### config.mk
export PLATFORM = asap7
export DESIGN_NAME = mem_port_arbiter
export DESIGN_NICKNAME = d
export VERILOG_FILES = /design/src/rtl/mem_port_arbiter.sv
export SDC_FILE = /design/constraint.sdc
export NUM_CORES = 1
export LEC_CHECK = 0
export BUFFER_PORTS_ARGS = -buffer_cell BUFx2_ASAP7_75t_R
export CAP_MARGIN = 20
export CORE_ASPECT_RATIO = 0.9
export CORE_MARGIN = 1
export CORE_UTILIZATION = 40
export CORNER = BC
export CTS_CLUSTER_DIAMETER = 20
export DETAILED_ROUTE_END_ITERATION = 7
export GPL_ROUTABILITY_DRIVEN = 0
export GPL_TIMING_DRIVEN = 0
export PLACE_DENSITY = 0.76
export SLEW_MARGIN = 20
export SYNTH_ARGS = -nofsm -noshare
export SYNTH_HDL_FRONTEND = slang
export SYNTH_SLANG_ARGS = --single-unit
### constraint.sdc
# times in ps, capacitances in fF
create_clock -name clk -period 175 [get_ports clk]
set_input_delay 26.25 -clock clk [delete_from_list [all_inputs] [get_ports clk]]
set_output_delay 26.25 -clock clk [all_outputs]
set_load 0.5 [all_outputs]
### src/rtl/mem_port_arbiter.sv
// -----------------------------------------------------------------------------
// mem_port_arbiter
//
// Shares one single-ported unified memory between the fetch stage (read-only)
// and the memory-access stage (read/write). Only one transaction is in flight
// at a time. Data accesses win arbitration, except when the data side has
// already taken MAX_STREAK consecutive grants while fetch was waiting; then
// fetch is served once.
//
// Ports:
//   clk, rst        : clock, asynchronous active-low reset
//   if_req/if_addr  : fetch read request (held until if_rvalid)
//   if_rdata        : fetch read data (mem_rdata passed through)
//   if_rvalid       : fetch completion pulse
//   ma_req/ma_we/ma_addr/ma_wdata : data request (held until ma_done),
//                     ma_we == 4'b0000 means read
//   ma_rdata        : load data (mem_rdata passed through)
//   ma_done         : data completion pulse
//   mem_req/mem_addr/mem_we/mem_wdata : registered request towards memory
//   mem_gnt         : memory accepted mem_req this cycle
//   mem_rvalid/mem_rdata : memory completion and read data
//   stall_if/stall_ma    : per-stage hold signals for the pipeline controller
// -----------------------------------------------------------------------------
module mem_port_arbiter #(
    parameter int ADDR_W     = 32,
    parameter int MAX_STREAK = 4
) (
    input  logic              clk,
    input  logic              rst,

    input  logic              if_req,
    input  logic [ADDR_W-1:0] if_addr,
    output logic [31:0]       if_rdata,
    output logic              if_rvalid,

    input  logic              ma_req,
    input  logic [3:0]        ma_we,
    input  logic [ADDR_W-1:0] ma_addr,
    input  logic [31:0]       ma_wdata,
    output logic [31:0]       ma_rdata,
    output logic              ma_done,

    output logic              mem_req,
    output logic [ADDR_W-1:0] mem_addr,
    output logic [3:0]        mem_we,
    output logic [31:0]       mem_wdata,
    input  logic              mem_gnt,
    input  logic              mem_rvalid,
    input  logic [31:0]       mem_rdata,

    output logic              stall_if,
    output logic              stall_ma
);

    localparam int CNT_W = $clog2(MAX_STREAK + 1);
    localparam logic [CNT_W-1:0] STREAK_LIMIT = CNT_W'(MAX_STREAK);

    typedef enum logic [2:0] {
        IDLE    = 3'd0,
        REQ_IF  = 3'd1,
        REQ_MA  = 3'd2,
        RESP_IF = 3'd3,
        RESP_MA = 3'd4
    } state_t;

    state_t            state_reg;
    logic [CNT_W-1:0]  streak_cnt_reg;
    logic              mem_req_reg;
    logic [ADDR_W-1:0] mem_addr_reg;
    logic [3:0]        mem_we_reg;
    logic [31:0]       mem_wdata_reg;

    logic              pick_ma;
    logic              pick_if;
    logic [CNT_W-1:0]  streak_inc;

    // Arbitration decision, only acted upon in IDLE. The streak counter
    // saturates at the limit, so "not at limit" is the same as "below limit".
    always_comb begin
        pick_ma    = ma_req && (!if_req || (streak_cnt_reg != STREAK_LIMIT));
        pick_if    = if_req && !pick_ma;
        streak_inc = (streak_cnt_reg == STREAK_LIMIT) ? streak_cnt_reg
                                                      : streak_cnt_reg + CNT_W'(1);
    end

    // Single sequential FSM. The request towards memory is fully registered,
    // so nothing from the requester side reaches mem_* combinationally.
    always_ff @(posedge clk or negedge rst) begin
        if (!rst) begin
            state_reg      <= IDLE;
            streak_cnt_reg <= '0;
            mem_req_reg    <= 1'b0;
            mem_addr_reg   <= '0;
            mem_we_reg     <= '0;
            mem_wdata_reg  <= '0;
        end else begin
            case (state_reg)
                IDLE: begin
                    if (pick_ma) begin
                        state_reg     <= REQ_MA;
                        mem_req_reg   <= 1'b1;
                        mem_addr_reg  <= ma_addr;
                        mem_we_reg    <= ma_we;
                        mem_wdata_reg <= ma_wdata;
                        // Only a data grant that made fetch wait extends the streak.
                        streak_cnt_reg <= if_req ? streak_inc : '0;
                    end else if (pick_if) begin
                        state_reg      <= REQ_IF;
                        mem_req_reg    <= 1'b1;
                        mem_addr_reg   <= if_addr;
                        mem_we_reg     <= '0;
                        mem_wdata_reg  <= '0;
                        streak_cnt_reg <= '0;
                    end
                end
                REQ_IF: begin
                    if (mem_gnt) begin
                        state_reg   <= RESP_IF;
                        mem_req_reg <= 1'b0;
                    end
                end
                REQ_MA: begin
                    if (mem_gnt) begin
                        state_reg   <= RESP_MA;
                        mem_req_reg <= 1'b0;
                    end
                end
                // A response arriving in the grant cycle is seen while still in
                // REQ_x, so it never completes the transaction.
                RESP_IF: begin
                    if (mem_rvalid) begin
                        state_reg <= IDLE;
                    end
                end
                RESP_MA: begin
                    if (mem_rvalid) begin
                        state_reg <= IDLE;
                    end
                end
                default: begin
                    state_reg   <= IDLE;
                    mem_req_reg <= 1'b0;
                end
            endcase
        end
    end

    assign mem_req   = mem_req_reg;
    assign mem_addr  = mem_addr_reg;
    assign mem_we    = mem_we_reg;
    assign mem_wdata = mem_wdata_reg;

    // Completion and read data come straight from the memory response.
    assign if_rvalid = (state_reg == RESP_IF) && mem_rvalid;
    assign ma_done   = (state_reg == RESP_MA) && mem_rvalid;
    assign if_rdata  = mem_rdata;
    assign ma_rdata  = mem_rdata;

    assign stall_if  = if_req && !if_rvalid;
    assign stall_ma  = ma_req && !ma_done;

endmodule

==> metrics.md, run 1 <==
| Metric | Value |
|---|---|
| Via density per instance | 5.94 |
| Leakage | 53.2 nW |
| Gr usage total | 10.4% |
| Status | finished, violations left |
| Hold Violations, Final | 0 |
| Finished Layout Cells | 977 |
| Root buf cell | BUFx4 |
| DR vias | 5802 |
| CP Cell Sequence | BUFx3 -> AND2x4 -> AND3x4 -> NOR2x1 -> BUFx3 |
| Number of global-route vias before repair | 5914 |
| FMAX | 5090 MHz |
| RSZ-0062 raised after global routing | yes |
| Class of the worst hold path | primary input to flip-flop |
| Most frequent cells in the layout | BUFx2 (386), INVx1 (78), DFFASRHQNx1 (75), TIEHIx1 (75), AND2x2 (66) |
| Synth warn | 1 |
| Synth Register Bits | 75 |
| Worst Path Buf+Inv | 2 |
| PwrDens | 38700 mW/mm^2 |
| Largest net degree at the start of global routing | 35 |
| 1st-pass router iterations | 4 |
| Sequential cell area fraction in the yosys report | 44.4% |
| Initial core utilization | 40.6% |
| Placed cell count | 856 |
| Critical path peak fanout | 3 |
| CTS sink cnt | 75 |
| Post-layout min period | 197 ps |
| Crit-path most repeated cell | BUFx3 |
| Distinct cells, synth | 24 |
| Die Span Y | 14.0 um |
| Worst skew pair latency | 47 ps |
| FP Rows | 44 |
| Most common cell after layout, fill and taps aside | BUFx2 |
| Total power | 3.88 mW |
| Port-buffer cells | 241 |
| Mapped Cells | 451 |
| Delay-heaviest family, CP | flip-flops |
| Grt total ovfl | 0 |
| Period Utilization, post-route | 112% |
| CP endpoint kind | output pin |
| Crit Path Category | flip-flop to output pin |
| Avg Cell Area, Syn | 0.142 sq um |
| First-pass GRT wire length | 2800 um |
| Dpl hpwl | 1300 um |
| Top cells by area, synth | DFFASRHQNx1 (44%), OA31x2 (11%), AND2x2 (9.4%), BUFx2 (9.2%), AO22x2 (6.8%) |
| Critical Path Slowest Stage Cell | DFFASRHQNx1 |
| DR WL/cell | 1.88 um |
| Core ar. | 158 sq um |
| Setup Skew | 2.58 ps |
| Final wirelength | 1840 um |
| Worst VDD drop | 8.39 mV |
| Post-Synthesis Cell Area | 64.1 sq um |
| TritonCTS clock tree | built |
| Worst-Margin Slew | 41.2 ps |
| Crit-path max cell delay | 49 ps |
| Critical path data arrival time | 170 ps |
| Failing checks | negative setup slack |
| Leading area contributor after synthesis | DFFASRHQNx1 |
| Antenna Cells | 0 |
| PnR worst setup slack | -21.6 ps |
| H-tree depth | 3 |
| I/O pin count | 275 |
| Layout overhead on the synthesized area | 56.3% |
| Max-cap viol count | 0 |
| Clock Pin Slew Worst Setup and Hold Paths | 19 ps |
| Initial DRC count | 81 |
| Die width | 15.3 um |
| Worst slew margin | 87.1% |
| Critical Path RT | 149 ps |
| Top-area cell type share of the netlist area | 44.4% |
| Startpoint types | flip-flop |
| Count of final max-slew check failures | 0 |
| Layout cell share with drive strength beyond 1 | 67.9% |
| Num CTS Buffers | 9 |
| Reg2reg setup slack | -16 ps |
| DRC | 0 |
| DRT antenna net count | 0 |
| Filler cells | 850 |
| Die area | 215 sq um |
| Max Root-Sink Buffers | 2 |
| # setup viols final | 75 |
| Layout Nets | 1022 |
cells in the mapped netlist:
cell	instances
INVx1	79
AO21x1	36
AO32x1	4
OA31x2	33
DFFASRHQNx1	75
AND2x4	2
AO31x2	1
AND2x2	69
AND4x1	2
OR3x1	1
BUFx3	4
AO221x1	2
NOR2x1	2
NAND2x1	3
OA211x2	1
XOR2x2	2
AO22x2	30
AND3x1	9
NAND2x2	1
BUFx2	81
BUFx6f	5
AO22x1	6
TIEHIx1	1
OA21x2	2
per-layer routing:
layer	vias up	track usage, %	wire, um
M5	0	5.24	145
M4	168	5.94	282
M6	0	0	0
M2	2955	20.9	601
M1	2192	-	-
M3	487	19.5	808
M7	-	0	0
metrics by stage:
stage / utilization [%] / worst slack (ps) / TNS (ps) / hold slack (ps) / cell area (sq um)
2_1_floorplan: - / -1.74 / -46.1 / 9.35 / 67.3
3_3_place_gp: 55.4 / -18.2 / -1030 / 39.7 / 87.4
3_5_place_dp: 55.8 / -19.8 / -1115 / 32.5 / 88.1
4_1_cts: 62.9 / -21.0 / -635 / -2.88 / 99.3
5_1_grt: 63.4 / -28.5 / -984 / -0.0987 / 100
6_report: 63.4 / -21.6 / -641 / 3.29 / 100
cell families (layout without fill, tap and decap cells):
group,count (synthesis),count (layout),synth area share [%]
AO/OA/AOI/OAI,115,115,26.3
AND/OR/NAND/NOR,89,92,12.5
XOR/XNOR,2,2,0.501
flip-flops,75,75,44.4
other,1,75,0.0683
buffers and inverters,169,530,16.3
final timing paths:
path,startpoint,to,cells past startpoint
setup / recovery,state_reg[0],stall_ma,5
hold / removal,ma_addr[28],mem_addr[28],3
setup reg to reg,state_reg[0],state_reg[0],7
hold reg to reg,mem_req,mem_req,2
max in group asynchronous,rst,mem_addr[11],3
min in group asynchronous,rst,streak_cnt_reg[2],3
repair_timing:
item                                    CTS  global route
hold buffers                             63            13
pin swaps                                75            29
cloned                                   14             0
setup buffers                            16             3
resized for setup                        78             8
endpoints found under the setup margin   75            78
hold endpoints to repair                 47            13
worst register-to-register path, stage by stage (launching register included):
cell and delay [ps]:
DFFASRHQNx1 50, BUFx3 20, BUFx3 13, BUFx6f 12, XOR2x2 22, AO32x1 27
AND3x1 21, AO221x1 16
area by class of cell:
class | count | area [sq um] | area share [%]
sequential | 75 | 28.4 | 28.4
timing repair buffer | 347 | 27.1 | 27.1
multi-input combinational | 209 | 26.1 | 26.1
buffer | 88 | 7.57 | 7.56
inverter | 79 | 3.47 | 3.47
tie | 75 | 3.28 | 3.28
tap | 88 | 2.57 | 2.56
clock buffer | 10 | 1.09 | 1.09
clock inverter | 6 | 0.481 | 0.481
where the power goes:
| group | switching (mW) | total, mW | internal (mW) |
|---|---|---|---|
| registers | 0.109 | 1.23 | 1.12 |
| clock network | 0.250 | 0.419 | 0.169 |
| logic | 0.886 | 2.23 | 1.35 |
Power figures use the tool's default switching activity.
==> run 2, diff against run 1 <==
--- a/config.mk
+++ b/config.mk
@@ -15,7 +15,7 @@
 export DETAILED_ROUTE_END_ITERATION = 7
 export GPL_ROUTABILITY_DRIVEN = 0
 export GPL_TIMING_DRIVEN = 0
-export PLACE_DENSITY = 0.76
+export PLACE_DENSITY = 0.73
 export SLEW_MARGIN = 20
 export SYNTH_ARGS = -nofsm -noshare
 export SYNTH_HDL_FRONTEND = slang
==> metrics.md, run 2 (same netlist as run 1, synthesis figures left out) <==
| Metric | Value |
|---|---|
| Fin util | 64.5% |
| Final TNS setup | -501 ps |
| Max-cap viol count | 0 |
| CTS sink cnt | 75 |
| H-tree depth | 3 |
| Gr usage total | 10.4% |
| Layout overhead on the synthesized area | 58.8% |
| Filler cells | 790 |
| PwrDens | 39200 mW/mm^2 |
| Crit Path Category | flip-flop to output pin |
| Die Span Y | 14.0 um |
| Setup Skew | 2.61 ps |
| Clock power share | 10.6% |
| DRC | 0 |
| Largest net degree at the start of global routing | 76 |
| Die width | 15.3 um |
| Initial core utilization | 40.6% |
| TritonCTS clock tree | built |
| Sw Pwr | 1.29 mW |
| Power Internal | 2.70 mW |
| Total power | 3.99 mW |
| Post-layout min period | 194 ps |
| Hold WS | 1.41 ps |
| FP Rows | 44 |
| Failing checks | negative setup slack |
| Count of final max-slew check failures | 0 |
| Clock Pin Slew Worst Setup and Hold Paths | 19 ps |
| Register share of total power | 30.7% |
| Logic gate share of total power | 58.6% |
| Root buf cell | BUFx4 |
| Final wirelength | 1870 um |
| Num CTS Buffers | 9 |
| Worst skew pair latency | 47 ps |
| Startpoint types | flip-flop |
| Status | finished, violations left |
| DRT antenna net count | 0 |
| Max Root-Sink Buffers | 2 |
| M3 wire length | 861 um |
| Critical Path RT | 149 ps |
| Wl on M2 | 591 um |
| 1st-pass router iterations | 4 |
| Number of global-route vias before repair | 5991 |
| Worst slew margin | 86.0% |
| Antenna Cells | 0 |
| Class of the worst hold path | primary input to flip-flop |
| DR vias | 5890 |
| Die area | 215 sq um |
| Grt total ovfl | 0 |
| Period Utilization, post-route | 111% |
| Worst-Margin Slew | 44.7 ps |
| Critical path peak fanout | 3 |
| Critical path data arrival time | 168 ps |
| Dpl hpwl | 1310 um |
| Routed M4 length | 258 um |
| PnR worst setup slack | -19.2 ps |
| Hold Violations, Final | 0 |
| DR WL/cell | 1.91 um |
| Leakage | 55.3 nW |
| Core ar. | 158 sq um |
| Worst VDD drop | 9.51 mV |
| # setup viols final | 73 |
| Initial DRC count | 128 |
| Sw Share | 32.4% |
| FMAX | 5150 MHz |
| RSZ-0062 raised after global routing | yes |
| CP endpoint kind | output pin |
| Layout Nets | 1026 |
| Port-buffer cells | 241 |
| Layout cell share with drive strength beyond 1 | 68.1% |
| Via density per instance | 6.00 |
| I/O pin count | 275 |
| Most frequent cells in the layout | BUFx2 (385), INVx1 (78), DFFASRHQNx1 (75), TIEHIx1 (75), AND2x2 (69) |
| Most common cell after layout, fill and taps aside | BUFx2 |
| First-pass GRT wire length | 2820 um |
[run 2: changes by cell type in the layout (fill, tap and decap cells not counted), sizes merged]
cell	previous run	this run
BUF	445	449
CKINVDC	0	2
INV	85	84
NAND2	6	5
[run 2: worst paths after layout]
kind                                from                 to  slack, ps  depth (start not counted)
max                         state_reg[0]           stall_if        -19                          5
min                               if_req  streak_cnt_reg[2]          1                          2
max reg2reg                 state_reg[1]       mem_addr[25]        -12                          6
min reg2reg                mem_wdata[18]      mem_wdata[18]         48                          2
max in group asynchronous            rst        mem_addr[2]        147                          3
min in group asynchronous            rst      mem_wdata[22]          2                          3
[run 2: power groups by stage]
stage               combinational, mW  clock [mW]  sequential [mW]
floorplan                        1.29           0             1.25
global placement                 1.85           0             1.26
detailed placement               1.87           0             1.26
CTS                              2.29       0.429             1.23
global route                     2.44       0.449             1.24
finish                           2.34       0.425             1.23
[run 2: timing repair]
| item | CTS | global route |
|---|---|---|
| setup buffers | 17 | 5 |
| hold buffers | 73 | 2 |
| gates cloned | 14 | 1 |
| hold endpoints to repair | 37 | 10 |
| endpoints found under the setup margin | 75 | 78 |
| gates resized for setup | 82 | 10 |
| pin swaps | 55 | 30 |
[run 2: critical path, cell delays in order, from the launching register on]
cell and delay (ps):
DFFASRHQNx1 48, INVx1 12, AND2x2 18, AND3x4 21, NOR2x1 7, BUFx3 13
[run 2: layout make-up]
| cell class | instances | area (sq um) | area share (%) |
|---|---|---|---|
| well taps | 88 | 2.57 | 2.52 |
| multi-input cells | 208 | 25.8 | 25.3 |
| plain buffers | 89 | 8.27 | 8.12 |
| clock buffers | 9 | 0.919 | 0.903 |
| repair buffers | 351 | 27.9 | 27.5 |
| tie cells | 75 | 3.28 | 3.22 |
| inverters | 79 | 3.47 | 3.41 |
| clock inverters | 7 | 1.12 | 1.10 |
| flip-flops and latches | 75 | 28.4 | 27.9 |
[run 2: per-layer routing]
metal	part of all wire (%)	up-vias	track usage, %
M6	0	0	0
M4	14	162	4.76
M5	8.4	0	5.27
M1	-	2199	-
M3	46	493	20.7
M2	32	3036	20.4
M7	0	-	0
[run 2: through the flow]
step / area (sq um) / cells / worst slack [ps]
after floorplan: 67.3 / 525 / -1.74
after global placement: 87.4 / 854 / -16.8
after detailed placement: 87.4 / 854 / -18.7
after CTS: 100 / 974 / -23.3
after global routing: 102 / 981 / -26.6
final: 102 / 981 / -19.2
==> run 3, diff against run 2 <==
--- a/config.mk
+++ b/config.mk
@@ -8,13 +8,12 @@
 export BUFFER_PORTS_ARGS = -buffer_cell BUFx2_ASAP7_75t_R
 export CAP_MARGIN = 20
 export CORE_ASPECT_RATIO = 0.9
-export CORE_MARGIN = 1
+export CORE_MARGIN = 1.5
 export CORE_UTILIZATION = 40
 export CORNER = BC
 export CTS_CLUSTER_DIAMETER = 20
 export DETAILED_ROUTE_END_ITERATION = 7
 export GPL_ROUTABILITY_DRIVEN = 0
-export GPL_TIMING_DRIVEN = 0
 export PLACE_DENSITY = 0.73
 export SLEW_MARGIN = 20
 export SYNTH_ARGS = -nofsm -noshare
==> metrics.md, run 3 (same netlist as run 1, synthesis figures left out) <==
| Metric | Value |
|---|---|
| TritonCTS clock tree | built |
| 1st-pass router iterations | 4 |
| Root buf cell | BUFx4 |
| DRC | 0 |
| H-tree depth | 3 |
| Worst slew margin | 75.3% |
| FP Rows | 44 |
| Number of global-route vias before repair | 4869 |
| I/O pin count | 275 |
| Routed M4 length | 196 um |
| Failing checks | negative setup slack |
| PwrDens | 41400 mW/mm^2 |
| First-pass GRT wire length | 2460 um |
| Layout Nets | 864 |
| PnR worst setup slack | -25.7 ps |
| Count of final max-slew check failures | 0 |
| Startpoint types | flip-flop |
| Total power | 3.58 mW |
| RSZ-0062 raised after global routing | yes |
| Dpl ws | 3.91 ps |
| Most frequent cells in the layout | BUFx2 (250), INVx1 (77), DFFASRHQNx1 (75), TIEHIx1 (75), AND2x2 (67) |
| FMAX | 4980 MHz |
| Placed Area | 77.8 sq um |
| Antenna Cells | 0 |
| Max-cap viol count | 0 |
| Crit path depth | 6 |
| Dpl hpwl | 1190 um |
| Crit Reg-Reg Startpoint | state_reg[0] |
| Crit-path most repeated cell | BUFx3 |
| Worst-Margin Slew | 78.9 ps |
| Reg2reg setup slack | -19 ps |
| Final TNS setup | -138 ps |
| Final wirelength | 1590 um |
| Clock Pin Slew Worst Setup and Hold Paths | 17 ps |
| Hold Violations, Final | 0 |
| Crit path to | stall_ma |
| Gr usage total | 7.82% |
| Initial core utilization | 40.6% |
| Port-buffer cells | 178 |
| Crit-path max cell delay | 43 ps |
| Largest net degree at the start of global routing | 37 |
| CP endpoint kind | output pin |
| Class of the worst hold path | primary input to flip-flop |
| Critical Path RT | 149 ps |
| Status | finished, violations left |
| Crit Path Category | flip-flop to output pin |
| Most common cell after layout, fill and taps aside | BUFx2 |
| Worst Setup SP | state_reg[0] |
| Wl on M2 | 554 um |
| Layout cell share with drive strength beyond 1 | 60.5% |
| Critical path peak fanout | 2 |
| Delay-heaviest family, CP | flip-flops |
| Die width | 16.3 um |
| Setup Skew | 2.96 ps |
| DR vias | 5016 |
| Worst VDD drop | 7.64 mV |
| Layout overhead on the synthesized area | 35.0% |
| Worst Path Buf+Inv | 3 |
| Die area | 245 sq um |
| Post-layout min period | 201 ps |
| Worst skew pair latency | 47 ps |
| Hold path start | ma_wdata[28] |
| Worst r2r path cells | 8 |
| DR WL/cell | 1.94 um |
| Hold WS | 4.41 ps |
| Num CTS Buffers | 9 |
| Die Span Y | 15.0 um |
| M3 wire length | 718 um |
| Grt total ovfl | 0 |
| Filler cells | 767 |
| DRT antenna net count | 0 |
| CP Cell Sequence | BUFx3 -> BUFx6f -> AND2x4 -> AND3x4 -> NOR2x2 -> BUFx3 |
| Period Utilization, post-route | 115% |
| Max Root-Sink Buffers | 2 |
| Reg-to-Reg End | mem_req |
| Critical Path Slowest Stage Cell | DFFASRHQNx1 |
| Leakage | 41.9 nW |
| Critical path data arrival time | 174 ps |
| Initial DRC count | 105 |
| Post-layout instance area | 86.5 sq um |
| CTS sink cnt | 75 |
| # setup viols final | 10 |
| Via density per instance | 6.13 |
| Core ar. | 158 sq um |
## run 3: area by class of cell
| cell class | count | area (sq um) | area share (%) |
|---|---|---|---|
| Timing Repair Buffer | 280 | 21.5 | 24.9 |
| Clock buffer | 11 | 1.27 | 1.47 |
| Clock inverter | 4 | 0.306 | 0.354 |
| Multi-Input combinational cell | 206 | 25.6 | 29.6 |
| Tie cell | 75 | 3.28 | 3.79 |
| Inverter | 79 | 3.48 | 4.03 |
| Sequential cell | 75 | 28.4 | 32.9 |
| Tap cell | 88 | 2.57 | 2.97 |
## run 3: timing repair
action	in CTS	in global routing
endpoints found under the hold margin	57	13
resized for setup	9	9
setup endpoints to repair	4	55
setup buffers	3	5
hold buffers	63	13
pin swaps	2	6
## run 3: layer usage
metal	up-vias	global-route usage, %	share of wire [%]
M1	1872	-	-
M2	2603	16.4	35
M3	350	14.6	45
M4	164	3.51	12
M5	27	3.86	7.2
M6	0	0.234	0.19
M7	-	0	0
## run 3: how the worst min path moves through the flow
stage                          to  slack (ps)  depth (start not counted)
global placement     mem_wdata[7]          40                          2
detailed placement  mem_wdata[16]          40                          2
global route        mem_wdata[28]         0.8                          3
finish              mem_wdata[28]           4                          3
floorplan             mem_addr[0]           9                          0
CTS                 mem_wdata[31]        0.04                          3
## run 3: worst min-delay path, delay by kind of cell
family	cells	cell delay [ps]
buf+inv	2	23
compound gates	1	14
## run 3: where the power goes
| part | internal (mW) | switching, mW | leakage, nW | total, mW |
|---|---|---|---|---|
| Combinational | 1.14 | 0.801 | 32.1 | 1.94 |
| Clock | 0.186 | 0.226 | 1.20 | 0.412 |
| Sequential | 1.12 | 0.107 | 8.57 | 1.23 |
| Total | 2.44 | 1.13 | 41.9 | 3.58 |
## run 3: stage by stage
| stage | util [%] | std cells |
|---|---|---|
| 2_1_floorplan | - | 525 |
| 3_3_place_gp | 49.3 | 719 |
| 3_5_place_dp | 49.3 | 719 |
| 4_1_cts | 53.7 | 800 |
| 5_1_grt | 54.8 | 818 |
| 6_report | 54.8 | 818 |
